## src/rtl/ila_pkg.sv

```systemverilog
// ----------------------------------------------------------------------------
// ila_pkg
//   Shared definitions for the ILA capture-FIFO dump path.
//   - Default frame header / trailer bytes.
//   - FSM state encoding for the dumper.
//   - Elaboration-time ceil(log2()) helper used to size counters.
// ----------------------------------------------------------------------------
package ila_pkg;

    // Default frame delimiters; the top level exposes them as parameters.
    localparam logic [7:0] HDR_BYTE_DEF = 8'hA5;
    localparam logic [7:0] TRL_BYTE_DEF = 8'h5A;

    // Dumper FSM states. Explicit encodings keep waveforms readable.
    typedef enum logic [2:0] {
        IDLE  = 3'd0,   // waiting for start
        HDR   = 3'd1,   // presenting the header byte
        LEN   = 3'd2,   // presenting the word count byte
        RD    = 3'd3,   // issuing the FIFO read strobe
        WAIT  = 3'd4,   // FIFO read latency; data lands at the end of this cycle
        SHIFT = 3'd5,   // serializer emits the word, MSB byte first
        TRL   = 3'd6,   // presenting the trailer byte
        DONE  = 3'd7    // one-cycle completion pulse
    } state_t;

    // ceil(log2(value)); returns 0 for value <= 1. Only used on constants.
    function automatic int clog2(input int value);
        int result;
        result = 0;
        while ((1 << result) < value) begin
            result = result + 1;
        end
        return result;
    endfunction

endpackage

```

## src/rtl/ila_fifo_dumper_if.sv

```systemverilog
// ----------------------------------------------------------------------------
// ila_fifo_dumper_if
//   Bundles the two buses the dumper sits between:
//   - FIFO read side : fifo_empty, fifo_cntr, fifo_dout (in), fifo_rd (out)
//   - UART TX stream : tx_data, tx_valid (out), tx_ready (in)
//   modport master : the dumper (drives fifo_rd and the TX byte stream)
//   modport slave  : the FIFO + UART side (drives status, read data, ready)
// Parameters
//   DW : FIFO word width (multiple of 8)
//   AW : FIFO address width; the fill level is AW+1 bits
// ----------------------------------------------------------------------------
interface ila_fifo_dumper_if #(
    parameter int DW = 64,
    parameter int AW = 5
);

    logic          fifo_empty;
    logic [AW:0]   fifo_cntr;
    logic [DW-1:0] fifo_dout;
    logic          fifo_rd;

    logic [7:0]    tx_data;
    logic          tx_valid;
    logic          tx_ready;

    modport master (
        input  fifo_empty,
        input  fifo_cntr,
        input  fifo_dout,
        output fifo_rd,
        output tx_data,
        output tx_valid,
        input  tx_ready
    );

    modport slave (
        output fifo_empty,
        output fifo_cntr,
        output fifo_dout,
        input  fifo_rd,
        input  tx_data,
        input  tx_valid,
        output tx_ready
    );

endinterface

```

## src/rtl/ila_fifo_dumper_serializer.sv

```systemverilog
// ----------------------------------------------------------------------------
// ila_word_serializer
//   Holds one DW-bit word and presents it as DW/8 bytes, MSB byte first.
//   The byte index advances on each accepted byte and parks on the last byte
//   until the next load, so byte_out is always a stable registered value.
// Ports
//   clk, rst       : clock, synchronous active-high reset
//   load           : capture din and restart at the MSB byte
//   din [DW]       : word to serialize
//   advance        : current byte was accepted downstream
//   byte_out [8]   : byte currently presented
//   last_accepted  : the final byte of the word was accepted this cycle
// ----------------------------------------------------------------------------
module ila_word_serializer
    import ila_pkg::*;
#(
    parameter int DW = 64
) (
    input  logic          clk,
    input  logic          rst,
    input  logic          load,
    input  logic [DW-1:0] din,
    input  logic          advance,
    output logic [7:0]    byte_out,
    output logic          last_accepted
);

    localparam int NB = DW / 8;
    // A single-byte word still needs a 1-bit index register.
    localparam int CW = (clog2(NB) < 1) ? 1 : clog2(NB);

    logic [DW-1:0] word_reg;
    logic [CW-1:0] byte_cnt_reg;
    logic [7:0]    lanes [NB];
    logic          last_byte;

    // Lane 0 is the most significant byte, so the index counts up from 0.
    genvar gi;
    generate
        for (gi = 0; gi < NB; gi++) begin : g_lane
            assign lanes[gi] = word_reg[DW-1-8*gi -: 8];
        end
    endgenerate

    always_ff @(posedge clk) begin
        if (rst) begin
            word_reg     <= '0;
            byte_cnt_reg <= '0;
        end else if (load) begin
            word_reg     <= din;
            byte_cnt_reg <= '0;
        end else if (advance && !last_byte) begin
            byte_cnt_reg <= byte_cnt_reg + CW'(1);
        end
    end

    assign last_byte     = (byte_cnt_reg == CW'(NB - 1));
    assign byte_out      = lanes[byte_cnt_reg];
    assign last_accepted = advance && last_byte;

endmodule

```

## src/rtl/ila_fifo_dumper.sv

```systemverilog
// ----------------------------------------------------------------------------
// ila_fifo_dumper
//   Read-side engine for the ILA capture FIFO. A start pulse snapshots the
//   FIFO fill level; exactly that many words are then read through the
//   FIFO's registered read port and sent to the UART TX block as a frame:
//     HDR_BYTE, count, N x (DW/8 bytes, MSB first), TRL_BYTE
// Ports
//   clk, rst     : clock, synchronous active-high reset
//   start        : one-cycle request to dump; ignored unless idle
//   busy         : high whenever the FSM is not idle
//   done         : one-cycle pulse after the trailer byte is accepted
//   bus (master) : FIFO read port and valid/ready byte stream
// Parameters
//   DW, AW             : FIFO word and address widths (DW%8==0, AW+1<=8)
//   HDR_BYTE, TRL_BYTE : frame delimiters
// ----------------------------------------------------------------------------
module ila_fifo_dumper
    import ila_pkg::*;
#(
    parameter int         DW       = 64,
    parameter int         AW       = 5,
    parameter logic [7:0] HDR_BYTE = HDR_BYTE_DEF,
    parameter logic [7:0] TRL_BYTE = TRL_BYTE_DEF
) (
    input  logic               clk,
    input  logic               rst,
    input  logic               start,
    output logic               busy,
    output logic               done,
    ila_fifo_dumper_if.master  bus
);

    state_t      state_reg;
    logic [AW:0] n_words_reg;
    logic [AW:0] words_sent_reg;
    logic [AW:0] words_inc;
    logic [7:0]  ctrl_byte_reg;   // header / count / trailer byte
    logic        tx_valid_reg;
    logic        done_reg;

    logic        xfer;
    logic        ser_load;
    logic        ser_advance;
    logic [7:0]  ser_byte;
    logic        ser_last_accepted;

    assign xfer        = tx_valid_reg && bus.tx_ready;
    // The FIFO read data is valid during WAIT, so capture it at its end.
    assign ser_load    = (state_reg == WAIT);
    assign ser_advance = (state_reg == SHIFT) && xfer;
    assign words_inc   = words_sent_reg + (AW+1)'(1);

    ila_word_serializer #(
        .DW (DW)
    ) u_serializer (
        .clk           (clk),
        .rst           (rst),
        .load          (ser_load),
        .din           (bus.fifo_dout),
        .advance       (ser_advance),
        .byte_out      (ser_byte),
        .last_accepted (ser_last_accepted)
    );

    always_ff @(posedge clk) begin
        if (rst) begin
            state_reg      <= IDLE;
            n_words_reg    <= '0;
            words_sent_reg <= '0;
            ctrl_byte_reg  <= '0;
            tx_valid_reg   <= 1'b0;
            done_reg       <= 1'b0;
        end else begin
            done_reg <= 1'b0;
            case (state_reg)
                IDLE: begin
                    if (start) begin
                        // Snapshot: later FIFO writes never lengthen this dump.
                        n_words_reg    <= bus.fifo_cntr;
                        words_sent_reg <= '0;
                        ctrl_byte_reg  <= HDR_BYTE;
                        tx_valid_reg   <= 1'b1;
                        state_reg      <= HDR;
                    end
                end
                HDR: begin
                    if (xfer) begin
                        ctrl_byte_reg <= 8'(n_words_reg);
                        state_reg     <= LEN;
                    end
                end
                LEN: begin
                    if (xfer) begin
                        if (n_words_reg != '0) begin
                            tx_valid_reg <= 1'b0;
                            state_reg    <= RD;
                        end else begin
                            ctrl_byte_reg <= TRL_BYTE;
                            state_reg     <= TRL;
                        end
                    end
                end
                RD: begin
                    // fifo_rd is asserted combinationally in this state.
                    if (!bus.fifo_empty) begin
                        state_reg <= WAIT;
                    end
                end
                WAIT: begin
                    tx_valid_reg <= 1'b1;
                    state_reg    <= SHIFT;
                end
                SHIFT: begin
                    if (ser_last_accepted) begin
                        words_sent_reg <= words_inc;
                        if (words_inc < n_words_reg) begin
                            tx_valid_reg <= 1'b0;
                            state_reg    <= RD;
                        end else begin
                            ctrl_byte_reg <= TRL_BYTE;
                            state_reg     <= TRL;
                        end
                    end
                end
                TRL: begin
                    if (xfer) begin
                        tx_valid_reg  <= 1'b0;
                        ctrl_byte_reg <= '0;
                        done_reg      <= 1'b1;
                        state_reg     <= DONE;
                    end
                end
                DONE: begin
                    state_reg <= IDLE;
                end
                default: begin
                    state_reg <= IDLE;
                end
            endcase
        end
    end

    // The read strobe is gated by the live empty flag so it can never fire
    // into an empty FIFO, even if the flag changes while waiting in RD.
    assign bus.fifo_rd  = (state_reg == RD) && !bus.fifo_empty;
    assign bus.tx_valid = tx_valid_reg;
    assign bus.tx_data  = (state_reg == SHIFT) ? ser_byte : ctrl_byte_reg;
    assign busy         = (state_reg != IDLE);
    assign done         = done_reg;

endmodule
```

## src/flat_wrapper.sv

```systemverilog
// flat-port wrapper written by rule: the top's interface ports become plain ports
module ila_fifo_dumper_flat import ila_pkg::*;
#(
    parameter int         DW       = 64,
    parameter int         AW       = 5,
    parameter logic [7:0] HDR_BYTE = HDR_BYTE_DEF,
    parameter logic [7:0] TRL_BYTE = TRL_BYTE_DEF
)
  (clk, rst, start, busy, done, bus_fifo_empty, bus_fifo_cntr, bus_fifo_dout, bus_fifo_rd, bus_tx_data, bus_tx_valid, bus_tx_ready);
  ila_fifo_dumper_if #(.DW(DW), .AW(AW)) bus_i ();
  input  logic clk;
  input  logic rst;
  input  logic start;
  output logic busy;
  output logic done;
  input wire logic [$bits(bus_i.fifo_empty)-1:0] bus_fifo_empty;
  input wire logic [$bits(bus_i.fifo_cntr)-1:0] bus_fifo_cntr;
  input wire logic [$bits(bus_i.fifo_dout)-1:0] bus_fifo_dout;
  output wire logic [$bits(bus_i.fifo_rd)-1:0] bus_fifo_rd;
  output wire logic [$bits(bus_i.tx_data)-1:0] bus_tx_data;
  output wire logic [$bits(bus_i.tx_valid)-1:0] bus_tx_valid;
  input wire logic [$bits(bus_i.tx_ready)-1:0] bus_tx_ready;
  assign bus_i.fifo_empty = bus_fifo_empty;
  assign bus_i.fifo_cntr = bus_fifo_cntr;
  assign bus_i.fifo_dout = bus_fifo_dout;
  assign bus_fifo_rd = bus_i.fifo_rd;
  assign bus_tx_data = bus_i.tx_data;
  assign bus_tx_valid = bus_i.tx_valid;
  assign bus_i.tx_ready = bus_tx_ready;
  ila_fifo_dumper #(.DW(DW), .AW(AW), .HDR_BYTE(HDR_BYTE), .TRL_BYTE(TRL_BYTE)) u_core (.clk(clk), .rst(rst), .start(start), .busy(busy), .done(done), .bus(bus_i));
endmodule
```

## config.mk

```make
export PLATFORM = asap7
export DESIGN_NAME = ila_fifo_dumper_flat
export DESIGN_NICKNAME = d
export VERILOG_FILES = /design/src/rtl/ila_pkg.sv /design/src/rtl/ila_fifo_dumper_if.sv /design/src/rtl/ila_fifo_dumper_serializer.sv /design/src/rtl/ila_fifo_dumper.sv /design/src/flat_wrapper.sv
export SDC_FILE = /design/constraint.sdc
export NUM_CORES = 1
export LEC_CHECK = 0
export BUFFER_PORTS_ARGS = -buffer_cell BUFx2_ASAP7_75t_R
export CAP_MARGIN = 20
export CELL_PAD_IN_SITES_DETAIL_PLACEMENT = 1
export CELL_PAD_IN_SITES_GLOBAL_PLACEMENT = 1
export CORE_UTILIZATION = 40
export CORNER = TC
export DETAILED_ROUTE_END_ITERATION = 10
export GPL_ROUTABILITY_DRIVEN = 1
export PLACE_DENSITY = 0.89
export SETUP_SLACK_MARGIN = 5.0
export SLEW_MARGIN = 20
export SYNTH_ARGS = -nofsm -noshare
export SYNTH_HDL_FRONTEND = slang
export SYNTH_SLANG_ARGS = --single-unit
```

## constraint.sdc

```tcl
# times in ps, capacitances in fF
create_clock -name clk -period 330 [get_ports clk]
set_input_delay 33 -clock clk [delete_from_list [all_inputs] [get_ports clk]]
set_output_delay 33 -clock clk [all_outputs]
set_load 3 [all_outputs]
```

## asap7_excerpts/config.mk

```make
# From asap7/config.mk (excerpt)
# A value set with ?= is a default, which the design's own settings replace.
export DONT_USE_CELLS          = *x1p*_ASAP7* *xp*_ASAP7*
export DONT_USE_CELLS          += SDF* ICG*
export IO_PLACER_H             ?= M4
export IO_PLACER_V             ?= M5
export PLACE_DENSITY ?= 0.60
export MIN_ROUTING_LAYER       ?= M2
export MIN_CLK_ROUTING_LAYER   ?= M4
export MAX_ROUTING_LAYER       ?= M7
```

## asap7_excerpts/tech.lef

```lef
# From asap7/lef/asap7_tech_1x_201209.lef (excerpt)
LAYER M2
  TYPE ROUTING ;
  DIRECTION HORIZONTAL ;
  WIDTH 0.018 ;
  PITCH 0.045 0.036 ;
END M2
LAYER M3
  TYPE ROUTING ;
  DIRECTION VERTICAL ;
  PITCH 0.036 ;
  WIDTH 0.018 ;
END M3
LAYER M4
  TYPE ROUTING ;
  DIRECTION HORIZONTAL ;
  PITCH 0.048 ;
  WIDTH 0.024 ;
END M4
LAYER M5
  TYPE ROUTING ;
  DIRECTION VERTICAL ;
  PITCH 0.048 ;
  WIDTH 0.024 ;
END M5
LAYER M6
  TYPE ROUTING ;
  DIRECTION HORIZONTAL ;
  PITCH 0.064 ;
  WIDTH 0.032 ;
END M6
LAYER M7
  TYPE ROUTING ;
  DIRECTION VERTICAL ;
  PITCH 0.064 ;
  WIDTH 0.032 ;
  TYPE ROUTING ;
  DIRECTION VERTICAL ;
END M7
# From asap7/lef/asap7sc7p5t_28_R_1x_220121a.lef (excerpt)
SITE asap7sc7p5t
  CLASS CORE ;
  SIZE 0.054 BY 0.270 ;
END asap7sc7p5t
```

## asap7_excerpts/setRC.tcl

```tcl
# From asap7/setRC.tcl (excerpt)
# kohm/um and fF/um, for estimates until the routed wires are extracted.
set_layer_rc -layer M2 -resistance 4.62311E-02 -capacitance 1.84542E-01
set_layer_rc -layer M3 -resistance 3.63251E-02 -capacitance 1.53955E-01
set_layer_rc -layer M4 -resistance 2.03083E-02 -capacitance 1.89434E-01
set_layer_rc -layer M5 -resistance 1.93005E-02 -capacitance 1.71593E-01
set_layer_rc -layer M6 -resistance 1.18619E-02 -capacitance 1.76146E-01
set_layer_rc -layer M7 -resistance 1.25311E-02 -capacitance 1.47030E-01
set_wire_rc -signal -resistance 3.23151E-02 -capacitance 1.73323E-01
set_wire_rc -clock -resistance 5.13971E-02 -capacitance 1.44549E-01
```

## asap7_excerpts/cells.lib

```liberty
/* Excerpt of the cell library that the flow read, with its values unchanged. It holds, for a
   selection of cell families, the type with the most instances after synthesis (run 1). Some cells
   of the worst setup path after synthesis (run 1) are included. Some of that path's arcs have their
   delay table, in full. Where several tables fit an arc's edges, the slowest sets its delay; tables
   that set no delay on this path are left out. The other tables are samples, cut to their first
   index points. All files have the units and conditions of the first. Other cells, attributes and
   tables are omitted. */
/* asap7/lib/NLDM/asap7sc7p5t_INVBUF_RVT_TT_nldm_220122.lib.gz */
library (asap7sc7p5t_INVBUF_RVT_TT_nldm_211120) {
  delay_model : table_lookup;
  capacitive_load_unit (1,ff);
  leakage_power_unit : "1pW";
  time_unit : "1ps";
  voltage_unit : "1V";
  nom_temperature : 25;
  nom_voltage : 0.7;
  operating_conditions (PVT_0P7V_25C) {
    process : 1;
    temperature : 25;
    voltage : 0.7;
  }
  cell (BUFx2_ASAP7_75t_R) {
    area : 0.0729;
    leakage_power () {
      value : 136.426;
    }
    pin (Y) {
      direction : output;
      function : "A";
    }
    pin (A) {
      direction : input;
      capacitance : 0.534279;
      rise_capacitance : 0.534279;
      fall_capacitance : 0.53423;
    }
  }
  cell (INVx1_ASAP7_75t_R) {
    area : 0.04374;
    leakage_power () {
      value : 51.1588;
    }
    pin (Y) {
      direction : output;
      function : "!A";
    }
    pin (A) {
      direction : input;
      capacitance : 0.619928;
      rise_capacitance : 0.619928;
      fall_capacitance : 0.619647;
    }
  }
}
/* asap7/lib/NLDM/asap7sc7p5t_OA_RVT_TT_nldm_211120.lib.gz */
library (asap7sc7p5t_OA_RVT_TT_nldm_211120) {
  lu_table_template (delay_template_7x7_x1) {
    variable_1 : input_net_transition;
    variable_2 : total_output_net_capacitance;
  }
  power_lut_template (power_template_7x7_x1) {
    variable_1 : input_transition_time;
    variable_2 : total_output_net_capacitance;
  }
  cell (OA211x2_ASAP7_75t_R) {
    area : 0.11664;
    leakage_power () {
      value : 158.446;
    }
    pin (Y) {
      direction : output;
      function : "(A1 * B * C) + (A2 * B * C)";
      timing () {
        related_pin : "B";
        timing_sense : positive_unate;
        timing_type : combinational;
        when : "(A1 * A2 * C)";
        cell_fall (delay_template_7x7_x1) {
          index_1 ("5, 10, 20, 40, 80, 160, 320");
          index_2 ("1.44, 2.88, 5.76, 11.52, 23.04, 46.08, 92.16");
          values ( \
            "35.09, 39.0991, 45.5272, 56.2338, 75.6081, 113.393, 188.486", \
            "36.8354, 40.8781, 47.2683, 57.9714, 77.4708, 115.231, 190.341", \
            "40.1358, 44.159, 50.5925, 61.3056, 80.8182, 118.601, 193.693", \
            "47.7278, 51.6978, 58.1822, 68.9126, 88.4301, 126.244, 201.343", \
            "61.6576, 65.7377, 72.195, 82.9658, 102.491, 140.269, 215.308", \
            "82.877, 87.5061, 94.5731, 105.796, 125.486, 163.275, 238.28", \
            "113.474, 118.779, 126.622, 138.773, 158.961, 196.839, 271.905" \
          );
        }
      }
      internal_power () {
        related_pin : "C";
        when : "(!A1 * A2 * B)";
        rise_power (power_template_7x7_x1) {
          index_1 ("5, 10, 20");
          index_2 ("1.44, 2.88, 5.76");
          values ( \
            "0.182451, 0.188444, 0.196101", \
            "0.18054, 0.186668, 0.194851", \
            "0.179179, 0.184837, 0.192528" \
          );
        }
      }
    }
    pin (A1) {
      direction : input;
      capacitance : 0.488092;
      rise_capacitance : 0.483123;
      fall_capacitance : 0.488092;
    }
    pin (A2) {
      direction : input;
      capacitance : 0.516908;
      rise_capacitance : 0.516651;
      fall_capacitance : 0.516908;
    }
    pin (B) {
      direction : input;
      capacitance : 0.393812;
      rise_capacitance : 0.393812;
      fall_capacitance : 0.387549;
    }
    pin (C) {
      direction : input;
      capacitance : 0.404454;
      rise_capacitance : 0.404454;
      fall_capacitance : 0.395856;
    }
  }
}
/* asap7/lib/NLDM/asap7sc7p5t_SEQ_RVT_TT_nldm_220123.lib */
library (asap7sc7p5t_SEQ_RVT_TT_nldm_220123) {
  lu_table_template (delay_template_7x7) {
    variable_1 : input_net_transition;
    variable_2 : total_output_net_capacitance;
  }
  power_lut_template (passive_power_template_7x1) {
    variable_1 : input_transition_time;
  }
  cell (DFFHQNx1_ASAP7_75t_R) {
    area : 0.2916;
    leakage_power () {
      value : 229.737;
    }
    pin (QN) {
      direction : output;
      function : "IQN";
      timing () {
        related_pin : "CLK";
        timing_sense : non_unate;
        timing_type : rising_edge;
        cell_rise (delay_template_7x7) {
          index_1 ("5, 10, 20, 40, 80, 160, 320");
          index_2 ("0.72, 1.44, 2.88, 5.76, 11.52, 23.04, 46.08");
          values ( \
            "46.8856, 51.7585, 59.6949, 73.0025, 96.6372, 142.289, 233.065", \
            "48.6113, 53.4897, 61.4278, 74.7336, 98.3684, 144.016, 234.801", \
            "51.8696, 56.7494, 64.6866, 77.9935, 101.628, 147.28, 238.056", \
            "57.2704, 62.1524, 70.0953, 83.3979, 107.046, 152.682, 243.462", \
            "64.7174, 69.5804, 77.5282, 90.8352, 114.478, 160.117, 250.894", \
            "74.8327, 79.7006, 87.6505, 100.964, 124.6, 170.263, 261.046", \
            "88.0252, 92.9301, 100.866, 114.184, 137.832, 183.475, 274.383" \
          );
        }
      }
    }
    pin (CLK) {
      direction : input;
      capacitance : 0.474736;
      rise_capacitance : 0.474467;
      fall_capacitance : 0.474736;
      internal_power () {
        when : "(!D * !QN)";
        fall_power (passive_power_template_7x1) {
          index_1 ("5, 10");
          values ( \
            "0.573837, 0.570405" \
          );
        }
      }
    }
    pin (D) {
      direction : input;
      capacitance : 0.558822;
      rise_capacitance : 0.558822;
      fall_capacitance : 0.555706;
    }
    ff (IQN,IQNN) {
      clocked_on : "CLK";
      next_state : "!D";
    }
  }
}
/* asap7/lib/NLDM/asap7sc7p5t_SIMPLE_RVT_TT_nldm_211120.lib.gz */
library (asap7sc7p5t_SIMPLE_RVT_TT_nldm_211120) {
  cell (NAND2x1_ASAP7_75t_R) {
    area : 0.08748;
    leakage_power () {
      value : 91.2355;
    }
    pin (Y) {
      direction : output;
      function : "(!A) + (!B)";
    }
    pin (A) {
      direction : input;
      capacitance : 0.990183;
      rise_capacitance : 0.990183;
      fall_capacitance : 0.953971;
    }
    pin (B) {
      direction : input;
      capacitance : 0.990331;
      rise_capacitance : 0.988843;
      fall_capacitance : 0.990331;
    }
  }
}
```

After elaboration in Yosys (flattened, before gate mapping)
Index checks and enable logic that the tools add are counted.
- add/sub/neg operators: 2
- order comparisons: 2
- equality and inequality tests: 18
- mux-type cells: 32
- bitwise operators: 2
- reductions and logical operators: 20
- operators with widths (cell ; count):
    $mux W8 ; 10
    $pmux W8 S5 ; 1
    $bmux W8 S3 ; 1
    $mux W3 ; 8
    $pmux W3 S8 ; 1
    $eq A3 B3 Y1 const B ; 5
    $mux W6 ; 2
    $pmux W6 S2 ; 1
    $ne A2 B1 Y1 const B ; 5
    $ne A2 B2 Y1 const B ; 5
    $reduce_bool A5 Y1 ; 2
    $reduce_and A8 Y1 ; 1
    $mux W1 ; 7
    $reduce_and A7 Y1 ; 1
    $add A6 B1 Y6 const B ; 1
    $eq A3 B2 Y1 const B ; 2
    $lt A6 B6 Y1 ; 1
    $reduce_and A6 Y1 ; 1
    $reduce_bool A6 Y1 ; 1
    $logic_and A1 B1 Y1 ; 5
    $pmux W1 S5 ; 1
    $ge A4 B4 Y1 const B ; 1
    $not A3 Y4 ; 1
    $reduce_or A2 Y1 ; 2
    9 further kinds ; 10
- register bits: 92
- input bits: 75
- output and inout port bits: 12
- word-level logic and storage cells: 84

Depth between registers and ports, before layout
Gate-level depths: netlist (run 1).
- word-level depth: 5
- mapped depth: 10
- gate-level depth less buffers: 8

Modules after synthesis
Synthesis (run 1) repeated with hierarchy kept, for this count alone.
- cells, all modules: 580
- area, all modules: 73.789 um^2
- by module, submodules not included (module ; instances ; cells each ; area an instance (um^2) ; seq. area each (um^2)):
    ila_word_serializer ; 1 ; 395 ; 50.870 ; 19.537
    ila_fifo_dumper ; 1 ; 185 ; 22.920 ; 7.290

Least setup slack after synthesis (run 1)
Ideal clock, no wire load.
- path kind: flip-flop to flip-flop
- start point: register u_core.state_reg[2]
- end point: register u_core.ctrl_byte_reg[2]
- library setup time: 6.8 ps
- arrival time: 327.0 ps
- data required time: 323.2 ps
- slack: -3.8 ps
- cell stages (with the launch flop): 11
- buffers on the path: 2
- period minus slack after synthesis: 333.8 ps
- cells stage by stage: DFFHQNx1 INVx4 OR3x1 BUFx6f OA22x2 OA211x2 OA211x2 OAI21x1 BUFx6f NAND2x1 OA211x2
- cells in the longest elaborated chain, start to end: 5
- elaborated cells between the ends (all ways): 17
- those cells by class: eq/ne (11); mux (1); reduce/logical (5)
- ends and longest elaborated chain (element ; line ; source):
    from (decl) ; ila_fifo_dumper.sv:33 ; state_t state_reg;
    from (signal assigned) ; ila_fifo_dumper.sv:67 ; state_reg <= IDLE;
    from (signal assigned) ; ila_fifo_dumper.sv:83 ; state_reg <= HDR;
    from (signal assigned) ; ila_fifo_dumper.sv:89 ; state_reg <= LEN;
    $eq A3 B3 Y1 ; ila_fifo_dumper.sv:50, ila_fifo_dumper.sv:75 ;
    $logic_and A1 B1 Y1 ; ila_fifo_dumper.sv:50 ; assign ser_advance = (state_reg == SHIFT) && xfer;
    $logic_and A1 B1 Y1 ; ila_fifo_dumper_serializer.sv:59 ; assign last_accepted = advance && last_byte;
    $ne A2 B1 Y1 (no source line) ; - ;
    $reduce_and A8 Y1 (no source line) ; - ;
    to (signal assigned) ; ila_fifo_dumper.sv:88 ; ctrl_byte_reg <= 8'(n_words_reg);
    to (decl) ; ila_fifo_dumper.sv:37 ; logic [7:0] ctrl_byte_reg;
Several ways; a longest one is shown, not always the timed one.
A chain may end at the register's enable or synchronous reset.

Final worst setup path (run 1)
- start point: register u_core.u_serializer.byte_cnt_reg[0]
- end point: output port bus_tx_data[4]
- cells in the longest elaborated chain, start to end: 5
- ends and longest elaborated chain (element ; line ; source):
    from (decl) ; ila_fifo_dumper_serializer.sv:33 ; logic [CW-1:0] byte_cnt_reg;
    from (signal assigned) ; ila_fifo_dumper_serializer.sv:53 ; byte_cnt_reg <= byte_cnt_reg + CW'(1);
    $not A3 Y4 (implied by the code) ; ila_fifo_dumper_serializer.sv:58 ; assign byte_out = lanes[byte_cnt_reg];
    $bmux W8 S3 ; ila_fifo_dumper_serializer.sv:58 ;
    $mux W8 (implied by the code) (2 in a row) ; ila_fifo_dumper_serializer.sv:58 ;
    $mux W8 ; ila_fifo_dumper.sv:147 ; assign bus.tx_data = (state_reg == SHIFT) ? ser_byte : ctrl_byte_reg;
    to (decl) ; flat_wrapper.sv:20 ; output wire logic [$bits(bus_i.tx_data)-1:0] bus_tx_data;
No other way between the ends. The select of a mux whose other input is x is not followed.

Cells and area after synthesis (run 1), for the excerpt's cell types
- instances and area (cell type ; count ; area (um^2)):
    OA211x2 ; 114 ; 13.297
    DFFHQNx1 ; 92 ; 26.827
    NAND2x1 ; 82 ; 7.173
    INVx1 ; 60 ; 2.624
    BUFx2 ; 38 ; 2.770
    types not in the excerpt (24) ; 166 ; 16.621
    all cells ; 552 ; 69.313

Worst setup path after synthesis (run 1), arc by arc
Ideal clock, no wire load.
- path kind: flip-flop to flip-flop
- launch clock arrival: 0.0 ps
- arc by arc (cell type ; timing arc ; transitions ; input slew (ps) ; load capacitance (fF) ; cell delay (ps) ; output arrival (ps)):
    DFFHQNx1 ; CLK->QN ; rise->rise ; 0.0 ; 4.98 ; 67.6 ; 67.6
    INVx4 ; A->Y ; rise->fall ; 54.3 ; 5.43 ; 18.8 ; 86.5
    OR3x1 ; C->Y ; fall->fall ; 21.1 ; 1.20 ; 33.8 ; 120.2
    BUFx6f ; A->Y ; fall->fall ; 15.4 ; 6.27 ; 22.2 ; 142.4
    OA22x2 ; A2->Y ; fall->fall ; 11.9 ; 0.78 ; 25.0 ; 167.4
    OA211x2 ; C->Y ; fall->fall ; 9.8 ; 2.11 ; 40.5 ; 207.8
    OA211x2 ; B->Y ; fall->fall ; 17.9 ; 1.25 ; 38.9 ; 246.8
    OAI21x1 ; B->Y ; fall->rise ; 14.9 ; 2.19 ; 12.4 ; 259.2
    BUFx6f ; A->Y ; rise->rise ; 27.4 ; 7.97 ; 25.6 ; 284.8
    NAND2x1 ; B->Y ; rise->fall ; 16.4 ; 0.39 ; 8.3 ; 293.1
    OA211x2 ; B->Y ; fall->fall ; 8.8 ; 0.56 ; 33.9 ; 327.0
- arrival time: 327.0 ps
- data required time: 323.2 ps
- slack: -3.8 ps

==> results by group, run 1 <==
Outcome
  – Status: complete, but fails checks
  – Failing checks: setup timing

Setup path
  – Critical path class: flip-flop to output pin
  – Reg2Reg Depth: 9
  – CP required: 297 ps
  – Critical path's largest stage delay: 61 ps
  – WP data arrival: 328 ps
  – Slowest stage cell, crit path: DFFHQNx2
  – Worst Setup SP: u_core.u_serializer.byte_cnt_reg[0]
  – CP Max Fanout: 8
  – Worst setup EP type: output pin
  – Setup crit start kind: flip-flop
  – R2r setup slk: 15 ps
  – R2R Path Start: u_core.state_reg[0]
  – Reg2reg end: u_core.ctrl_byte_reg[1]
  – CP cell instances: BUFx6f, BUFx16f, NAND2x1, OA211x2, OR3x1, AND3x1, AO21x1, BUFx3

Power and ir drop
  – Static Leakage: 85.0 nW
  – Max IR drop VDD: 3600 µV
  – Pwr dens: 14,000 mW/mm²
  – Total power: 1.16 mW

Synthesis
  – Mapped Area: 69.3 µm²
  – Largest family of logic cells by synthesized area: compound AO/OA/AOI/OAI gates
  – Syn_area_per_cell: 0.126 µm²
  – Adder-cell share of the synthesized area: 0
  – Synth Flop Type: DFFHQNx1
  – Synth unique cells: 29
  – Xor-xnor portion of the synthesized cell area: 0.0141
  – Post-synth ARST share: 0
  – Compound-cell area share of the yosys netlist: 0.278
  – Yosys Warn Count: 1
  – FF+latch count, synth: 92
  – Post-synthesis sequential area ratio: 0.387
  – Simple-gate share of the synthesized area: 0.228
  – Syn_nets: 627
  – Cells after Synth: 552

Global routing
  – Global routing's busiest layer: M2
  – Gr usage total: 0.0883
  – First-pass GRT wire length: 2620 µm
  – Largest net degree at the start of global routing: 80
  – M4 track demand over resource: 0.0219
  – M3 Usage GRT: 0.182
  – Vias in the first global route: 5,399
  – Grt ovf: 0
  – M2 GRT Util: 0.198

STA
  – Final setup fails: 8
  – Slew @ Worst Pin: 145 ps
  – Final WS setup: -30.9 ps
  – Max-slew headroom: 0.548
  – RSZ-0062 raised after global routing: yes
  – Post-layout minimum cycle time: 361 ps
  – Fin. Hold Viols: 0
  – Setup Skew: 4.72 ps
  – Fin crit share: 1.09
  – Slew Viols, Final: 0
  – Max Fclk: 2770 MHz

Die
  – Core Box Area: 170 µm²
  – # rows: 48
  – Die height: 15.2 µm
  – Starting Density: 0.408
  – # IOs: 87
  – Chip width: 15.2 µm
  – Die Area: 230 µm²

Layout
  – Number of flip-flops in the largest register: 64
  – Nets: 746
  – Antenna diodes: 0
  – Utilization after layout: 0.488
  – Share of cells above drive strength 1: 0.530
  – # fillers: 1,168
  – Area grow syn2layout: 19.7%

Clock tree
  – CTS buffer count: 9
  – CTS tree: built
  – Worst-skew pair later-pin latency: 66 ps
  – Htree depth: 3
  – Root cell of the clock tree: BUFx4
  – Clock Sinks: 92
  – CTS max path bufs: 2
  – Clock slew seen by the registers of the worst setup and hold paths: 29 ps

Detailed routing
  – Vias: 5,348
  – DR iter-0 viols: 116
  – Vias per cell: 6.93
  – WL/cell: 2.12 µm
  – Drt drc: 0
  – WL final: 1640 µm
  – Final ANT Viol Nets: 0
  – DRT Pass-1 Iters: 4

Placement
  – Port Buffers: 86
  – Dpl hpwl: 1170 µm
  – Global placement routability congestion: 0.595

Min path
  – Worst min-delay path startpoint: rst
  – Hold crit path type: primary input to flip-flop
  – Hold Path Depth: 3
  – Hold EP: u_core.ctrl_byte_reg[7]

Flow run
  – Max_cap viols: 0
[cell type report]
class	instances	area, µm²	area share
clock buffer	10	0.991	0.0119
clock inverter	6	0.802	0.00966
inverter	63	2.86	0.0344
multi-input combinational	354	36.2	0.436
sequential	92	26.8	0.323
tap	96	2.80	0.0337
timing repair buffer	151	12.5	0.150
[metrics by stage]
stage                     cells  instance area (µm²)  TNS [ps]  worst slack, ps  hold slack (ps)
after floorplan             552                 69.3     -5.22            -2.40             52.4
after global placement      712                 76.9         0             18.5             58.4
after detailed placement    712                 76.9         0             7.60             58.2
after CTS                   771                 82.7      -236            -30.4             5.40
after global routing        772                 83.0      -306            -39.5             3.65
final                       772                 83.0      -219            -30.9             6.16
[cell usage after synthesis, types with 2 or more instances]
library cell	count	area, µm²
AOI21x1	2	0.233
OR4x1	2	0.204
OR2x2	35	3.06
OA22x2	2	0.292
OR3x1	26	2.27
BUFx2	38	2.77
AND2x2	8	0.700
NOR2x1	9	0.787
BUFx6f	5	0.729
AO32x1	2	0.233
NAND2x1	82	7.17
AO21x1	15	1.31
OAI21x1	6	0.700
OA21x2	18	1.84
INVx1	60	2.62
AND3x1	17	1.49
OA211x2	114	13.3
INVx2	2	0.117
DFFHQNx1	92	26.8
AOI211x1	5	0.875
XNOR2x2	4	0.642
[cell usage in the layout, fill, tap and decap left out, drive strengths merged]
cell / n
BUF: 161
OA211: 114
DFFHQN: 92
NAND2: 82
INV: 68
OR2: 35
OR3: 26
OA21: 18
AND3: 17
AO21: 15
NOR2: 9
AND2: 8
OAI21: 7
AOI211: 5
XNOR2: 5
OR4: 3
OA22: 2
AOI21: 2
AO32: 2
AO221: 1
OA31: 1
XOR2: 1
OAI22: 1
CKINVDC: 1
[what timing repair did]
| action | 4_1_cts | 5_1_grt |
|---|---|---|
| hold buffers | 38 | 0 |
| gates cloned | 3 | 1 |
| hold endpoints to repair | 38 | 0 |
| resized for setup | 14 | 9 |
| setup buffers | 3 | 0 |
| pin swaps | 2 | 4 |
| endpoints found under the setup margin | 12 | 14 |
[worst max-delay path: cells and delay by family (launching register included)]
kind	cells	cell delay, ps
buffers and inverters	3	71
AO/OA/AOI/OAI	2	60
flip-flops	1	61
AND/OR/NAND/NOR	3	65
[how the worst max path moves through the flow]
stage,end,slack [ps],cells past startpoint
after floorplan,u_core.ctrl_byte_reg[2],-2,10
after global placement,u_core.ctrl_byte_reg[1],19,8
after detailed placement,u_core.ctrl_byte_reg[5],8,7
after CTS,bus_tx_data[6],-30,8
after global routing,bus_tx_data[7],-39,8
final,bus_tx_data[4],-31,8
[report_power, final]
group,switching [mW],internal [mW]
registers,0.0408,0.430
clock network,0.124,0.0635
logic,0.251,0.249
[layer usage]
layer	part of all wire	wire length (µm)
M4	0.080	130
M6	0	0
M5	0.035	58
M2	0.39	635
M3	0.50	810
M7	0	0
[logic make-up after synthesis]
kind of cell           count (synthesis)
AO/OA/AOI/OAI                        167
XOR/XNOR                               6
buffers and inverters                107
flip-flops                            92
AND/OR/NAND/NOR                      180
Note: power is estimated with default switching activity, not from simulation.
==> inputs of run 2 (changes only) <==
==> constraint.sdc (replaced) <==
# times in ps, capacitances in fF
create_clock -name clk -period 330 [get_ports clk]
set_input_delay 49.5 -clock clk [delete_from_list [all_inputs] [get_ports clk]]
set_output_delay 49.5 -clock clk [all_outputs]
set_load 3 [all_outputs]
==> run 2 against run 1 <==
Effect of this change: the run still ends with setup timing unresolved; non-clock buffer count decreased by 28; maximum frequency down 5.9%; critical path depth is the same; power grew 2.7%; sequential share of layout area is 0.69 points higher; first-iteration DRC count grew 40%; worst setup slack lost 23 ps; clock power increased by 19%; critical endpoint is now bus_tx_data[6]; largest cell class unchanged; highest routed layer unchanged.
==> results by group, run 2 (synthesis gave the netlist of run 1 again) <==
Detailed routing
  – WL final: 1660 µm
  – DRT Pass-1 Iters: 6
  – DR iter-0 viols: 162
  – Final ANT Viol Nets: 0
  – Drt drc: 0
  – WL/cell: 2.23 µm
  – Vias per cell: 7.17
  – Vias: 5,324

Die
  – # IOs: 87
  – Starting Density: 0.408
  – Core Box Area: 170 µm²
  – Die Area: 230 µm²
  – Die height: 15.2 µm
  – # rows: 48
  – Chip width: 15.2 µm

STA
  – Fin crit share: 1.16
  – Max Fclk: 2610 MHz
  – Post-layout minimum cycle time: 384 ps
  – Min Hold Slack: 8.80 ps
  – Setup Skew: 4.55 ps
  – Slew Viols, Final: 0
  – Max-slew headroom: 0.619
  – Slew @ Worst Pin: 122 ps
  – RSZ-0062 raised after global routing: yes
  – Final setup fails: 8
  – Fin. Hold Viols: 0
  – Final WS setup: -53.7 ps

Min path
  – Hold EP: u_core.u_serializer.lanes[27]
  – Worst min-delay path startpoint: bus_fifo_dout[27]
  – Hold crit path type: primary input to flip-flop
  – Hold Path Depth: 2

Outcome
  – Status: complete, but fails checks
  – Failing checks: setup timing

Layout
  – Final Instance Area: 81.2 µm²
  – Nets: 717
  – Number of flip-flops in the largest register: 64
  – Most frequent cells in the layout: OA211x2, DFFHQNx1, NAND2x1
  – Share of cells above drive strength 1: 0.510
  – Most common cell after layout, fill and taps aside: OA211x2
  – # fillers: 1,137
  – Antenna diodes: 0
  – Area grow syn2layout: 17.2%
  – Finished Layout Cells: 743

Global routing
  – Grt ovf: 0
  – Gr usage total: 0.0876
  – First-pass GRT wire length: 2560 µm
  – Vias in the first global route: 5,284
  – Largest net degree at the start of global routing: 59

Setup path
  – Setup crit start kind: flip-flop
  – Critical path's largest stage delay: 70 ps
  – Reg2Reg Depth: 8
  – WP data arrival: 334 ps
  – R2r setup slk: 10 ps
  – R2R Path Start: u_core.words_sent_reg[0]
  – Worst setup EP type: output pin
  – CP required: 281 ps
  – CP Max Fanout: 7
  – Critical path class: flip-flop to output pin
  – CP cell instances: BUFx6f, BUFx12f, NAND2x1, OA211x2, OR3x1, AND3x1, AO21x1, BUFx3
  – Reg2reg end: u_core.ctrl_byte_reg[6]
  – Slowest stage cell, crit path: DFFHQNx2

Flow run
  – Max_cap viols: 0

Placement
  – Global placement routability congestion: 0.584
  – Placed inst area: 77.2 µm²
  – Post-Place Cells: 714
  – Port Buffers: 86
  – Dpl hpwl: 1210 µm

Clock tree
  – CTS tree: built
  – Clock Sinks: 92
  – Hold-fix buffers, CTS: 0
  – CTS max path bufs: 2
  – Htree depth: 3
  – Clock slew seen by the registers of the worst setup and hold paths: 31 ps
  – Worst-skew pair later-pin latency: 68 ps
  – Root cell of the clock tree: BUFx4
  – CTS buffer count: 9

Power and ir drop
  – Max IR drop VDD: 3470 µV
  – Pwr dens: 14,600 mW/mm²
  – Static Leakage: 84.0 nW
==> run 2: where the power goes <==
part | leakage (nW) | switching [mW] | internal [mW]
sequential | 20.3 | 0.0405 | 0.430
clock | 2.62 | 0.124 | 0.0988
combinational | 61.1 | 0.247 | 0.249
total | 84.0 | 0.411 | 0.778
==> run 2: area by class of cell <==
class / count / area (µm²) / area share
clock buffers: 12 / 1.59 / 0.0196
inverters: 63 / 2.86 / 0.0352
flip-flops and latches: 92 / 26.8 / 0.330
repair buffers: 123 / 10.4 / 0.128
multi-input cells: 353 / 36.1 / 0.445
well taps: 96 / 2.80 / 0.0345
clock inverters: 4 / 0.656 / 0.00808
==> run 2: what timing repair did <==
action / in CTS / in global routing
endpoints found under the setup margin: 8 / 12
setup buffers: 3 / 6
gates resized for setup: 19 / 0
pin swaps: 4 / 8
gates cloned: 4 / 0
==> run 2: stage by stage <==
step | worst slack, ps | power, mW | util | setup TNS [ps]
after floorplan | -2.40 | 0.893 | - | -5.22
after global placement | 19.9 | 0.950 | 0.454 | 0
after detailed placement | 10.4 | 0.960 | 0.454 | 0
after CTS | -52.0 | 1.18 | 0.475 | -400
after global routing | -64.4 | 1.23 | 0.478 | -501
final | -53.7 | 1.19 | 0.478 | -409
==> run 2: worst max-delay path, delay by kind of cell, from the launching register on <==
| kind | cells | cell delay (ps) |
|---|---|---|
| flops | 1 | 70 |
| simple gates | 3 | 65 |
| compound gates | 2 | 61 |
| buf+inv | 3 | 67 |
==> run 2: how the worst max path moves through the flow <==
stage | startpoint | end | slack [ps] | cells past startpoint
3_5_place_dp | u_core.u_serializer.byte_cnt_reg[1] | bus_tx_data[1] | 10 | 6
5_1_grt | u_core.u_serializer.byte_cnt_reg[0] | bus_tx_data[5] | -64 | 8
3_3_place_gp | u_core.u_serializer.byte_cnt_reg[1] | bus_tx_data[4] | 20 | 6
4_1_cts | u_core.u_serializer.byte_cnt_reg[0] | bus_tx_data[6] | -52 | 8
6_report | u_core.u_serializer.byte_cnt_reg[0] | bus_tx_data[6] | -54 | 8
2_1_floorplan | u_core.state_reg[2] | u_core.ctrl_byte_reg[2] | -2 | 10
==> run 2: per-layer routing <==
layer	global-route usage	up-vias	wire length, µm
M1	-	2076	-
M2	0.191	2914	622
M3	0.178	274	811
M6	0	0	0
M5	0.0291	0	69
M7	0	-	0
M4	0.0281	60	155
==> inputs of run 3 (changes only) <==
--- a/config.mk
+++ b/config.mk
@@ -9,13 +9,16 @@
 export CAP_MARGIN = 20
 export CELL_PAD_IN_SITES_DETAIL_PLACEMENT = 1
 export CELL_PAD_IN_SITES_GLOBAL_PLACEMENT = 1
-export CORE_UTILIZATION = 40
+export CORE_UTILIZATION = 41
 export CORNER = TC
 export DETAILED_ROUTE_END_ITERATION = 10
 export GPL_ROUTABILITY_DRIVEN = 1
-export PLACE_DENSITY = 0.89
+export PLACE_DENSITY = 0.9
+export RECOVER_POWER = 25
 export SETUP_SLACK_MARGIN = 5.0
 export SLEW_MARGIN = 20
 export SYNTH_ARGS = -nofsm -noshare
 export SYNTH_HDL_FRONTEND = slang
+export SYNTH_HIERARCHICAL = 1
+export SYNTH_MINIMUM_KEEP_SIZE = 0
 export SYNTH_SLANG_ARGS = --single-unit
==> run 3 against run 2 <==
Effect of this change: the flow still finishes with violations (setup timing); sequential share of layout area down 2.8 points; sequential power increased by 4.2%; highest routed layer unchanged; register-to-register slack worse by 28 ps; largest cell class unchanged; synthesized cell count rose by 5.1%; final cell count up 8.7%; combinational power rose by 42%; critical path type unchanged; utilization up 2.4 points; die area grew 3.4%; power up 17%.
==> results by group, run 3 <==
Outcome
  – Status: complete, but fails checks
  – Failing checks: setup timing

Setup path
  – WP data arrival: 335 ps
  – Worst setup EP type: output pin
  – CP Max Fanout: 7
  – CP required: 281 ps
  – Setup crit start kind: flip-flop
  – Critical path class: flip-flop to output pin

Layout
  – Reg area: 26.8 µm²
  – Utilization after layout: 0.502
  – Number of flip-flops in the largest register: 64
  – Multi-input logic area: 42.3 µm²
  – Area grow syn2layout: 20.1%
  – Share of cells above drive strength 1: 0.461
  – Most common cell after layout, fill and taps aside: NAND2x1
  – Antenna diodes: 0
  – # fillers: 1,207
  – Final Instance Area: 88.6 µm²
  – Most frequent cells in the layout: NAND2x1, DFFHQNx1, BUFx2
  – Nets: 780

Global routing
  – First-pass GRT wire length: 2690 µm
  – Vias in the first global route: 5,528
  – Grt ovf: 0
  – Gr usage total: 0.0862
  – Largest net degree at the start of global routing: 77

Synthesis
  – FF+latch count, synth: 92
  – Post-synth ARST share: 0
  – Syn_area_per_cell: 0.127 µm²
  – Share of the synthesized area in the top cell type: 0.364
  – Synth unique cells: 35
  – Mapped Area: 73.8 µm²
  – Synth Flop Type: DFFHQNx1
  – Area leader, netlist: DFFHQNx1
  – Post-synthesis sequential area ratio: 0.364
  – Cells after Synth: 580
  – Commonest cells in the netlist: NAND2x1, DFFHQNx1, OA21x2
  – Most numerous cell in the Yosys netlist: NAND2x1
  – Yosys Warn Count: 34
  – Syn_nets: 655
  – Top cells by area, synth: DFFHQNx1, NAND2x1, OA21x2

Placement
  – Placed inst area: 83.1 µm²
  – Global placement routability congestion: 0.557
  – Dpl hpwl: 1250 µm
  – Port Buffers: 86

Detailed routing
  – Vias: 5,450
  – WL/cell: 2.14 µm
  – DR iter-0 viols: 128
  – WL final: 1730 µm
  – DRT Pass-1 Iters: 3
  – Vias per cell: 6.75
  – Final ANT Viol Nets: 0
  – Drt drc: 0

STA
  – Final WS setup: -54.3 ps
  – Setup Skew: 5.30 ps
  – RSZ-0062 raised after global routing: yes
  – Max-slew headroom: 0.325
  – Slew @ Worst Pin: 216 ps
  – Slew Viols, Final: 0
  – Fin. Hold Viols: 0
  – Max Fclk: 2600 MHz
  – Fin crit share: 1.16
  – Post-layout minimum cycle time: 384 ps
  – Final setup fails: 42

Power and ir drop
  – Max IR drop VDD: 4870 µV
  – Static Leakage: 89.9 nW
  – Total power: 1.40 mW
  – Pwr dens: 15,800 mW/mm²

Clock tree
  – Worst-skew pair later-pin latency: 66 ps
  – Root cell of the clock tree: BUFx4
  – CTS max path bufs: 2
  – Clock slew seen by the registers of the worst setup and hold paths: 28 ps
  – CTS buffer count: 9
  – Htree depth: 3
  – CTS tree: built
  – Hold-fix buffers, CTS: 0
  – Clock Sinks: 92

Die
  – Core Box Area: 176 µm²
  – # IOs: 87
  – # rows: 49
  – Die height: 15.4 µm
  – Die Area: 238 µm²
  – Starting Density: 0.418
  – Chip width: 15.4 µm

Min path
  – Hold crit path type: primary input to flip-flop

Flow run
  – Max_cap viols: 0
[run 3: final timing paths]
| kind | from | to | slack (ps) | cells after the start |
|---|---|---|---|---|
| setup / recovery | u_core/u_serializer/byte_cnt_reg[0] | bus_tx_data[3] | -54 | 7 |
| hold / removal | rst | u_core/ctrl_byte_reg[3] | 11 | 2 |
| setup reg to reg | u_core/state_reg[1] | u_core/u_serializer/lanes[19] | -18 | 7 |
| hold reg to reg | u_core/ctrl_byte_reg[3] | u_core/ctrl_byte_reg[3] | 62 | 1 |
[run 3: final cells by class]
class | instances | share of cell area
clock buffers | 14 | 0.0179
well taps | 98 | 0.0323
inverters | 27 | 0.0155
clock inverters | 2 | 0.00197
multi-input cells | 420 | 0.477
repair buffers | 155 | 0.152
flip-flops and latches | 92 | 0.303
[run 3: through the flow]
stage | TNS, ps | hold slack [ps] | std cells | setup WS [ps]
after global placement | -31.3 | 60.1 | 761 | -5.91
after CTS | -392 | 8.40 | 793 | -47.6
after floorplan | -511 | 58.5 | 580 | -56.7
final | -671 | 10.8 | 808 | -54.3
after global routing | -1056 | 8.11 | 808 | -61.9
after detailed placement | -66.1 | 61.5 | 761 | -12.2
[run 3: report_power, final]
part	total [mW]	switching (mW)	leakage [nW]	internal, mW
registers	0.491	0.0462	20.4	0.445
logic	0.705	0.356	67.4	0.349
clock network	0.201	0.112	2.17	0.0891
[run 3: what timing repair did]
action	CTS	global route
pin swaps	15	13
cloned	2	0
setup buffers	14	17
endpoints found under the setup margin	18	26
resized for setup	23	8
[run 3: critical path, cell delays in order (launching register included)]
cell	delay, ps
DFFHQNx1	74
BUFx6f	34
BUFx6f	21
OA211x2	36
OR3x1	31
OA21x2	20
AO21x1	27
BUFx3	25
[run 3: cells by family (layout without fill, tap and decap cells)]
group	after synthesis	after routing	share of synthesized area
flip-flops	92	92	0.364
XOR/XNOR	5	5	0.0109
AND/OR/NAND/NOR	258	258	0.313
AO/OA/AOI/OAI	156	157	0.241
buffers and inverters	69	198	0.0715
[run 3: layer usage]
layer  routed length (µm)  up-vias  GRT usage
M1                      -     2199          -
M2                    639     2927      0.178
M3                    907      266      0.188
M4                    114       58     0.0218
M5                     66        0     0.0283
M6                      0        0          0
M7                      0        -          0
